===== src/rtl/sc_pkg.sv =====
// Shared types and width helpers for the stochastic-computing decoder.
// Pure declarations: no latency, no flow control.
package sc_pkg;

  typedef enum logic [1:0] {
    IDLE = 2'd0,
    RUN  = 2'd1,
    HOLD = 2'd2
  } sc_state_t;

  function automatic int sc_sw(input int width, input int num_inputs);
    return width * num_inputs;
  endfunction

  function automatic int sc_maxlen(input int sw);
    return 1 << sw;
  endfunction

endpackage


===== src/rtl/sc_ones_ctr.sv =====
// Per-stream ones accumulator: sync clear beats enable, adds the input bit when enabled.
// One-cycle update latency; no flow control.
module sc_ones_ctr #(
  parameter int W = 9
) (
  input  logic         clk,
  input  logic         rst_n,
  input  logic         clr,
  input  logic         en,
  input  logic         inc,
  output logic [W-1:0] cnt
);

  logic [W-1:0] cnt_q;
  logic [W-1:0] cnt_d;

  always_comb begin
    cnt_d = cnt_q;
    if (clr) begin
      cnt_d = '0;
    end else if (en && inc) begin
      cnt_d = cnt_q + W'(1);
    end
  end

  always_ff @(posedge clk or negedge rst_n) begin
    if (!rst_n) begin
      cnt_q <= '0;
    end else begin
      cnt_q <= cnt_d;
    end
  end

  assign cnt = cnt_q;

endmodule


===== src/rtl/sc_decode_et.sv =====
// Counts ones and length of NUM_OUTPUTS stochastic streams until gen_done or MAXLEN.
// result_valid is registered (one cycle after end); result held until result_ready or start.
module sc_decode_et
  import sc_pkg::*;
#(
  parameter int WIDTH       = 4,
  parameter int NUM_INPUTS  = 2,
  parameter int NUM_OUTPUTS = 1
) (
  input  logic                        clk,
  input  logic                        rst_n,
  input  logic                        start,
  input  logic                        bit_valid,
  input  logic [NUM_OUTPUTS-1:0]      Zs,
  input  logic                        gen_done,
  input  logic                        result_ready,
  output logic                        result_valid,
  output logic [WIDTH*NUM_INPUTS:0]   ones [NUM_OUTPUTS-1:0],
  output logic [WIDTH*NUM_INPUTS:0]   len,
  output logic                        ovf
);

  localparam int SW = sc_sw(WIDTH, NUM_INPUTS);
  localparam logic [SW:0] MAXLEN = (SW+1)'(sc_maxlen(SW));

  sc_state_t   state_q, state_d;
  logic [SW:0] len_q, len_d;
  logic        ovf_q, ovf_d;
  logic        rv_q, rv_d;
  logic        cnt_clr;
  logic        cnt_en;

  always_comb begin
    state_d = state_q;
    len_d   = len_q;
    ovf_d   = ovf_q;
    cnt_clr = 1'b0;
    cnt_en  = 1'b0;
    case (state_q)
      IDLE: begin
        if (start) begin
          cnt_clr = 1'b1;
          len_d   = '0;
          ovf_d   = 1'b0;
          state_d = RUN;
        end
      end
      RUN: begin
        // start outranks gen_done; the gen_done-cycle bit belongs to the next period
        if (start) begin
          cnt_clr = 1'b1;
          len_d   = '0;
          ovf_d   = 1'b0;
        end else if (gen_done) begin
          ovf_d   = 1'b0;
          state_d = HOLD;
        end else if (bit_valid) begin
          if (len_q == MAXLEN) begin
            ovf_d   = 1'b1;
            state_d = HOLD;
          end else begin
            len_d  = len_q + (SW+1)'(1);
            cnt_en = 1'b1;
          end
        end
      end
      HOLD: begin
        if (start) begin
          cnt_clr = 1'b1;
          len_d   = '0;
          ovf_d   = 1'b0;
          state_d = RUN;
        end else if (result_ready) begin
          state_d = IDLE;
        end
      end
      default: state_d = IDLE;
    endcase
    rv_d = (state_d == HOLD);
  end

  always_ff @(posedge clk or negedge rst_n) begin
    if (!rst_n) begin
      state_q <= IDLE;
      len_q   <= '0;
      ovf_q   <= 1'b0;
      rv_q    <= 1'b0;
    end else begin
      state_q <= state_d;
      len_q   <= len_d;
      ovf_q   <= ovf_d;
      rv_q    <= rv_d;
    end
  end

  for (genvar k = 0; k < NUM_OUTPUTS; k++) begin : g_ctr
    sc_ones_ctr #(.W(SW+1)) u_ctr (
      .clk   (clk),
      .rst_n (rst_n),
      .clr   (cnt_clr),
      .en    (cnt_en),
      .inc   (Zs[k]),
      .cnt   (ones[k])
    );
  end

  assign result_valid = rv_q;
  assign len          = len_q;
  assign ovf          = ovf_q;

endmodule


===== config.mk =====
export PLATFORM = ihp-sg13g2
export DESIGN_NAME = sc_decode_et
export DESIGN_NICKNAME = d
export VERILOG_FILES = /design/src/rtl/sc_pkg.sv /design/src/rtl/sc_ones_ctr.sv /design/src/rtl/sc_decode_et.sv
export SDC_FILE = /design/constraint.sdc
export NUM_CORES = 1
export LEC_CHECK = 0
export BUFFER_PORTS_ARGS = -buffer_cell sg13g2_buf_2
export CORE_AREA = 20 20 83 86
export DETAILED_ROUTE_END_ITERATION = 8
export DIE_AREA = 0 0 103 106
export PLACE_DENSITY = 0.77
export SLEW_MARGIN = 15
export SYNTH_ARGS = -nofsm -noshare
export SYNTH_HDL_FRONTEND = slang
export SYNTH_SLANG_ARGS = --single-unit

===== constraint.sdc =====
create_clock -name clk -period 1.7 [get_ports clk]
set_clock_uncertainty 0.2 [all_clocks]
set_input_delay 0.34 -clock clk [delete_from_list [all_inputs] [get_ports clk]]
set_output_delay 0.34 -clock clk [all_outputs]
set_load 0.005 [all_outputs]

==> impl_metrics.csv, run 1 <==
group,metric,value,unit
logic_synthesis,synth_cell_type_count,24,
global_route,grt_pass1_vias,988,
power,switching_share,17.0,%
logic_synthesis,ys_seq_elements,21,
logic_synthesis,syn_area_per_cell,17.0,µm²
route,dr_wl_metal4,94,µm
worst_setup_path,crit_type,"reg2reg",
final_layout,register_area,0.00103,mm²
clock_tree,post-cts-setup-buffers,0,
global_route,overflow,0,
final_layout,final_layout_size_suffix_gt1_share,22.1,%
global_route,antenna_found_initial,0,
route,dr.pass1.iters,4,
route,wl,3.87,mm
final_layout,final_cell_mix,"31 x buf_2, 21 x dfrbpq_1, 19 x nor2_1",
final_layout,fin_nets,160,
worst_setup_path,crit_arrival,1370,ps
sta,tightestPinTransition,309,ps
logic_synthesis,syn_nets,125,
clock_tree,h-tree-depth,2,
route,postRouteAntennaNets,0,
placed_design,io_buffers,26,
power,combPwrFrac,5.9,%
clock_tree,clock_sinks,21,
worst_setup_path,crit_required,1590,ps
clock_tree,cts_tree,"done",
logic_synthesis,ys_warn_count,1,
outcome,status,"complete, no violations",
floorplanning,fp.coreArea,0.00377,mm²
power,fin_total_pwr,0.000911,W
power,intPower,0.000756,W
route,route.vias.total,931,
placed_design,gp_congestion,0.510,
floorplanning,die_y,106,µm
global_route,grt_max_degree,9,
global_route,track_usage,5.25,%
power,p_clk_share,19.3,%
floorplanning,taps,0,
power,power.density,394,mW/mm²
route,wl_per_cell,25.2,µm
worst_setup_path,start_kind,"register",
clock_tree,cts_repair_resize_count,0,
logic_synthesis,synth_area,0.00200,mm²
final_layout,areaGrowthSynthToFinish,15.5,%
floorplanning,dieArea,0.0109,mm²
floorplanning,io_pins,27,
placed_design,dp.cells,146,
floorplanning,die_w,103,µm
worst_setup_path,worstPathMaxFanout,8,
sta,slew_violations,0,
logic_synthesis,synthCells,118,
power,p_switching,0.000155,W
clock_tree,root_buffer,"buf_2",
clock_tree,clk_pin_slew,70,ps
final_layout,fillers,216,
sta,fmax,0.673,GHz
logic_synthesis,synth_seq_area_share,51.4,%
sta,setup_tns,0,ps
sta,max-slew-margin-rel,87.7,%
clock_tree,hold_buffers,0,
power,p_leak,96.1,nW
final_layout,n_antenna_cell,0,
floorplanning,row_count,16,
sta,finalSetupViolations,0,
route,vias_per_cell,6.05,
sta,finalHoldViolCount,0,
sta,final.period_utilization,87.4,%
hold_path,worst_hold_path_type,"reg2reg",
power,irDropWorstVdd,2760,µV
job,max_cap_violations,0,
floorplanning,start_util,53.1,%
clock_tree,numCtsBuffers,5,
final_layout,multi_input_area,918,µm²
clock_tree,clockBufferDepth,2,
route,metal2_length,2.07,mm
route,drcViolationCount,0,
sta,rsz0062_at_grt,"false",
placed_design,dp_hpwl,2.94,mm
sta,drv_fanout,0,
clock_tree,clock_latency,210,ps
route,dr.first_iter.drc_count,111,
worst_setup_path,critical_path.endpoint_type,"register",
sta,fin_crit,1490,ps
final_layout,final_cells,154,
final_layout,final_common_cell,"buf_2",
global_route,grt_pass1_wl,6.13,mm
power,sequentialPowerShare,74.8,%
route,wl_metal3,1.71,mm
==> critical path, stage by stage, from the launching register on <==
cell and delay [ps]:
dfrbpq_1 250, nor4_2 180, nand4_1 320, buf_1 190, nand4_1 70, xor2_1 120
nor2_1 40
==> cell type report <==
type,instances,share of cell area [%]
repair buffers,31,11.8
inverters,6,1.41
multi-input cells,88,39.7
clock inverters,3,0.706
clock buffers,5,1.96
flip-flops and latches,21,44.5
==> synthesized netlist by cell type <==
library cell	n	area [µm²]
dfrbpq_1	21	1030
nor2_1	19	138
xor2_1	12	174
nand4_1	10	109
nand3_1	7	63.5
inv_1	6	32.7
nand2_1	6	43.5
o21ai_1	6	54.4
and2_1	5	45.4
nand3b_1	3	38.1
xnor2_1	3	43.5
a21o_1	2	25.4
a21oi_1	2	18.1
a22oi_1	2	21.7
and4_1	2	29.0
buf_1	2	14.5
nor3_1	2	18.1
nor4_1	2	21.8
and3_1	1	12.7
buf_2	1	9.07
nand2b_2	1	14.5
nor2b_1	1	9.07
nor3_2	1	16.3
nor4_2	1	21.8
==> kinds of logic after synthesis <==
| kind of cell | Yosys count | share of synthesized area, % |
|---|---|---|
| simple gates | 61 | 29.0 |
| flops | 21 | 51.4 |
| xor+xnor | 15 | 10.9 |
| compound gates | 12 | 5.97 |
| buf+inv | 9 | 2.81 |
==> path summary, 6_finish.rpt <==
kind | start | endpoint | slack [ps] | depth (start not counted)
max | len[0] | g_ctr[0].u_ctr.cnt[6] | 210 | 6
min | ovf | ovf | 110 | 2
max reg2reg | len[0] | g_ctr[0].u_ctr.cnt[6] | 210 | 6
min reg2reg | ovf | ovf | 110 | 2
max in group asynchronous | rst_n | g_ctr[0].u_ctr.cnt[4] | 830 | 2
min in group asynchronous | rst_n | len[6] | 160 | 1
==> power groups by stage <==
stage / registers [W] / logic (W) / clock network [W]
floorplan: 0.000693 / 0.0000280 / 0
global placement: 0.000693 / 0.0000531 / 0
detailed placement: 0.000694 / 0.0000541 / 0
CTS: 0.000681 / 0.0000545 / 0.000178
global route: 0.000681 / 0.0000613 / 0.000195
finish: 0.000681 / 0.0000541 / 0.000175
==> stage by stage <==
| step | utilization (%) | instance area [µm²] | setup slack [ps] | hold slack (ps) |
|---|---|---|---|---|
| final | 61.3 | 2310 | 214 | 112 |
| after global routing | 61.3 | 2310 | 114 | 129 |
| after CTS | 61.3 | 2310 | 229 | 113 |
| after detailed placement | 59.7 | 2250 | 222 | 93.5 |
| after global placement | 59.7 | 2250 | 200 | 70.3 |
| after floorplan | - | 2000 | 420 | 68.9 |
==> state kept, by name, summed over array words and instances, names as in the netlist <==
register,cells
g_ctr.u_ctr.cnt,9
len,9
ovf,1
result_valid,1
state_q,1
==> layer usage <==
| layer | share of wire [%] | global-route usage [%] |
|---|---|---|
| Metal2 | 54 | 13.8 |
| Metal3 | 44 | 8.03 |
| Metal4 | 2.4 | 0.0460 |
| Metal5 | 0 | 0 |
Note: power is estimated with default switching activity, not from simulation.
==> run 2, diff against run 1 <==
Settings changed: CELL_PAD_IN_SITES_DETAIL_PLACEMENT set to 1, CELL_PAD_IN_SITES_GLOBAL_PLACEMENT set to 1, CORE_AREA 20 20 83 86 to unset, CORE_MARGIN set to 20, CORE_UTILIZATION set to 42, DIE_AREA 0 0 103 106 to unset, PLACE_DENSITY 0.77 to unset, PLACE_DENSITY_LB_ADDON set to 0.1.
==> impl_metrics.csv, run 2 (synthesis results as in run 1) <==
group,metric,value,unit
global_route,use_metal2,12.4,%
final_layout,final_common_cell,"buf_2",
sta,final.period_utilization,87.0,%
sta,fmax,0.676,GHz
final_layout,register_area,0.00103,mm²
worst_setup_path,crit_arrival,1370,ps
global_route,metal3_usage,8.30,%
clock_tree,clk_pin_slew,70,ps
route,drcViolationCount,0,
final_layout,final_cells,156,
placed_design,io_buffers,26,
outcome,status,"complete, no violations",
global_route,track_usage,5.04,%
final_layout,final_layout_size_suffix_gt1_share,22.4,%
clock_tree,post-cts-setup-buffers,0,
route,vias_per_cell,5.89,
global_route,grt-busiest-layer,"Metal2",
job,max_cap_violations,0,
floorplanning,start_util,45.4,%
final_layout,final_util,52.8,%
route,wl_per_cell,26.3,µm
final_layout,final_cell_mix,"32 x buf_2, 21 x dfrbpq_1, 19 x nor2_1",
clock_tree,root_buffer,"buf_2",
final_layout,n_antenna_cell,0,
sta,finalSetupViolations,0,
placed_design,dp.cells,148,
route,postRouteAntennaNets,0,
sta,max-slew-margin-rel,90.6,%
worst_setup_path,crit_type,"reg2reg",
global_route,grt_pass1_wl,6.58,mm
clock_tree,clock_sinks,21,
route,dr.pass1.iters,4,
route,dr.first_iter.drc_count,34,
global_route,grt_max_degree,9,
clock_tree,numCtsBuffers,5,
sta,rsz0062_at_grt,"false",
sta,whs,96.1,ps
final_layout,fin_nets,162,
sta,fin_crit,1480,ps
power,power.density,392,mW/mm²
route,wl,4.11,mm
clock_tree,cts_repair_resize_count,0,
final_layout,multi_input_area,918,µm²
sta,drv_fanout,0,
placed_design,dp_hpwl,3.28,mm
route,route.vias.total,919,
global_route,antenna_found_initial,0,
global_route,overflow,0,
global_route,grt_pass1_vias,1013,
floorplanning,row_count,17,
floorplanning,die_y,109,µm
clock_tree,hold_buffers,0,
sta,finalHoldViolCount,0,
sta,tightestPinTransition,236,ps
global_route,grtUsagemetal4,0,%
worst_setup_path,critical_path.endpoint_type,"register",
floorplanning,io_pins,27,
final_layout,areaGrowthSynthToFinish,16.3,%
floorplanning,fp.coreArea,0.00441,mm²
clock_tree,cts_tree,"done",
clock_tree,clockBufferDepth,2,
placed_design,gp_congestion,0.526,
worst_setup_path,worstPathMaxFanout,8,
floorplanning,die_w,109,µm
worst_setup_path,start_kind,"register",
floorplanning,taps,0,
floorplanning,dieArea,0.0119,mm²
clock_tree,clock_latency,200,ps
power,fin_total_pwr,0.000914,W
clock_tree,h-tree-depth,2,
final_layout,fillers,314,
power,p_leak,123,nW
power,irDropWorstVdd,3140,µV
sta,slew_violations,0,
sta,setup_tns,0,ps
worst_setup_path,crit_required,1590,ps
hold_path,worst_hold_path_type,"reg2reg",
run 2: cell count changes in the layout (fill, tap and decap cells not counted), sizes merged:
| cell | before | now |
|---|---|---|
| buf | 36 | 38 |
run 2: worst paths after layout:
path	start	to	slack (ps)	depth (start not counted)
max	len[0]	g_ctr[0].u_ctr.cnt[3]	220	7
min	ovf	ovf	100	2
max reg2reg	len[0]	g_ctr[0].u_ctr.cnt[3]	220	7
min reg2reg	ovf	ovf	100	2
max in group asynchronous	rst_n	len[3]	910	2
min in group asynchronous	rst_n	len[6]	110	1
run 2: cell type report:
type / count / share of cell area, %
multi-input cells: 88 / 39.4
clock buffers: 5 / 1.95
clock inverters: 3 / 0.701
repair buffers: 33 / 12.4
inverters: 6 / 1.40
flip-flops and latches: 21 / 44.2
run 2: worst max-delay path, stage by stage (launching register included):
cell and delay [ps]:
dfrbpq_1 260, nor4_2 180, nand4_1 230, buf_2 160
buf_1 110, nand3_1 60, xor2_1 120, nor2_1 40
run 2: power breakdown:
group / switching [W] / internal (W)
registers: 0.0000100 / 0.000672
logic: 0.0000339 / 0.0000203
clock network: 0.000114 / 0.0000642
total: 0.000158 / 0.000756
run 2: per-stage QoR:
| step | instance area [µm²] | setup WS (ps) |
|---|---|---|
| 2_1_floorplan | 2000 | 420 |
| 3_3_place_gp | 2270 | 244 |
| 3_5_place_dp | 2270 | 187 |
| 4_1_cts | 2330 | 213 |
| 5_1_grt | 2330 | 85.4 |
| 6_report | 2330 | 220 |
run 2: routing by layer:
metal | wire, µm | vias up | share of wire (%)
Metal1 | - | 499 | -
Metal2 | 2180 | 413 | 53
Metal3 | 1910 | 7 | 46
Metal4 | 22 | 0 | 0.54
Metal5 | 0 | - | 0
==> run 3, diff against run 2 <==
Settings changed: CORE_UTILIZATION 42 to 43, SYNTH_HIERARCHICAL set to 1.
==> impl_metrics.csv, run 3 <==
group,metric,value,unit
floorplanning,start_util,47.3,%
worst_setup_path,crit_type,"reg2reg",
route,dr_wl_metal4,58,µm
worst_setup_path,critical_path.endpoint_type,"register",
route,wl,4.52,mm
sta,tightestPinTransition,296,ps
logic_synthesis,syn_area_per_cell,16.4,µm²
worst_setup_path,start_kind,"register",
logic_synthesis,synth_area_leader_cell,"dfrbpq_1",
power,sequentialPowerShare,69.7,%
power,power.density,383,mW/mm²
clock_tree,clk_pin_slew,50,ps
sta,fin_crit,1530,ps
floorplanning,die_w,110,µm
sta,finalSetupViolations,0,
route,vias_per_cell,6.07,
sta,rsz0062_at_grt,"false",
route,postRouteAntennaNets,0,
logic_synthesis,yosysMostFrequentCell,"dfrbpq_1",
clock_tree,clockBufferDepth,2,
placed_design,dp_hpwl,3.51,mm
route,top_layer,"Metal4",
route,route.vias.total,1074,
sta,setup_tns,0,ps
worst_setup_path,crit_arrival,1410,ps
clock_tree,clock_sinks,21,
hold_path,worst_hold_path_type,"reg2reg",
final_layout,n_antenna_cell,0,
logic_synthesis,ys.flop_type,"dfrbpq_1",
logic_synthesis,ys_warn_count,4,
power,switching_share,16.8,%
global_route,antenna_found_initial,0,
floorplanning,die_y,110,µm
global_route,track_usage,5.44,%
logic_synthesis,synth.top_cells.by_count,"21 x dfrbpq_1, 14 x nor2_1, 9 x a21oi_1, 9 x nor2b_1",
logic_synthesis,synth_seq_area_share,48.6,%
power,combPwrFrac,6.6,%
global_route,grt_pass1_vias,1166,
worst_setup_path,worstPathMaxFanout,6,
sta,fin_ws,168,ps
worst_setup_path,cpPeakStageDelay,240,ps
clock_tree,clock_latency,190,ps
global_route,overflow,0,
job,max_cap_violations,0,
placed_design,dp.cells,168,
power,p_switching,0.000164,W
floorplanning,row_count,17,
route,wl_metal3,2.09,mm
final_layout,final_cell_mix,"27 x buf_2, 21 x dfrbpq_1, 15 x buf_1",
logic_synthesis,synth_cell_type_count,28,
logic_synthesis,synth_area,0.00212,mm²
power,irDropWorstVdd,2420,µV
floorplanning,taps,0,
clock_tree,numCtsBuffers,5,
route,dr.first_iter.drc_count,49,
placed_design,io_buffers,26,
sta,fmax,0.653,GHz
route,wl_per_cell,25.5,µm
global_route,grt_max_degree,9,
placed_design,gp_congestion,0.493,
final_layout,final_layout_size_suffix_gt1_share,20.3,%
power,intPower,0.000815,W
floorplanning,fp.coreArea,0.00447,mm²
logic_synthesis,ys_seq_elements,21,
logic_synthesis,syn_nets,136,
final_layout,areaGrowthSynthToFinish,20.6,%
power,p_clk_share,23.7,%
sta,max-slew-margin-rel,88.2,%
sta,finalHoldViolCount,0,
floorplanning,io_pins,27,
clock_tree,h-tree-depth,2,
final_layout,fin_nets,183,
placed_design,pre_cts_ws,-63.1,ps
worst_setup_path,crit_required,1570,ps
logic_synthesis,ys_top_cells_by_area,"dfrbpq_1 49%, mux2_1 6.9%, nor2_1 4.8%",
global_route,grt_pass1_wl,7.37,mm
logic_synthesis,synthCells,129,
logic_synthesis,synth_top_area_share,48.6,%
final_layout,final_cells,177,
worst_setup_path,slowest_stage,"dfrbpq_1",
sta,drv_fanout,0,
clock_tree,hold_buffers,0,
power,p_leak,115,nW
clock_tree,cts_tree,"done",
outcome,status,"complete, no violations",
sta,final.period_utilization,90.1,%
route,drcViolationCount,0,
final_layout,final_common_cell,"buf_2",
floorplanning,dieArea,0.0121,mm²
clock_tree,root_buffer,"buf_4",
worst_setup_path,path_cells,"inv_1 > or3_1 > nor3_2 > nand4_1 > buf_2 > nor3_1 > mux2_1",
route,dr.pass1.iters,4,
route,metal2_length,2.37,mm
sta,slew_violations,0,
run 3: critical path, delay by kind of cell, from the launching register on:
kind	cells	cell delay, ps
and+or+nand+nor	4	570
muxes	1	180
DFF	1	240
buffers and inverters	2	220
run 3: power groups by stage:
stage          clock, W  sequential, W  combinational [W]
6_report       0.000232       0.000682          0.0000650
5_1_grt        0.000256       0.000682          0.0000732
4_1_cts        0.000238       0.000682          0.0000651
2_1_floorplan         0       0.000691          0.0000303
3_5_place_dp          0       0.000691          0.0000644
3_3_place_gp          0       0.000690          0.0000618
run 3: layer usage:
metal / track usage (%) / vias up
Metal5: 0 / -
Metal4: 0 / 0
Metal3: 8.80 / 12
Metal2: 13.6 / 495
Metal1: - / 567
run 3: final timing paths:
kind,from,to,slack [ps],depth (start not counted)
min in group asynchronous,rst_n,len[6],190,1
worst max-delay path,state_q[0],g_ctr[0].u_ctr/cnt[8],170,7
worst min-delay path,ovf,ovf,90,2
worst min register to register,ovf,ovf,90,2
max in group asynchronous,rst_n,g_ctr[0].u_ctr/cnt[8],810,2
worst max register to register,state_q[0],g_ctr[0].u_ctr/cnt[8],170,7
run 3: metrics by stage:
step	util (%)	power, W	hold slack [ps]	cell area [µm²]
CTS	56.7	0.000985	98.0	2540
global placement	54.7	0.000752	78.4	2450
finish	57.1	0.000979	94.5	2550
detailed placement	54.7	0.000755	85.1	2450
floorplan	-	0.000722	68.9	2120
global route	57.1	0.00101	117	2550
run 3: layout make-up:
cell class	count	area, µm²
flip-flops and latches	21	1030
multi-input cells	98	1040
fillers	302	1920
clock inverters	3	16.3
repair buffers	42	354
inverters	8	45.4
clock buffers	5	72.6
run 3: logic make-up after synthesis:
kind of cell           share of synthesized area [%]
flip-flops                                      48.6
multiplexers                                    6.86
AND/OR/NAND/NOR                                 29.1
buffers and inverters                           2.83
AO/OA/AOI/OAI                                   9.85
XOR/XNOR                                        2.74
run 3: repair_timing:
| item | CTS | global route |
|---|---|---|
| setup endpoints to repair | 0 | 4 |
| resized for setup | 0 | 1 |
| setup buffers | 0 | 1 |
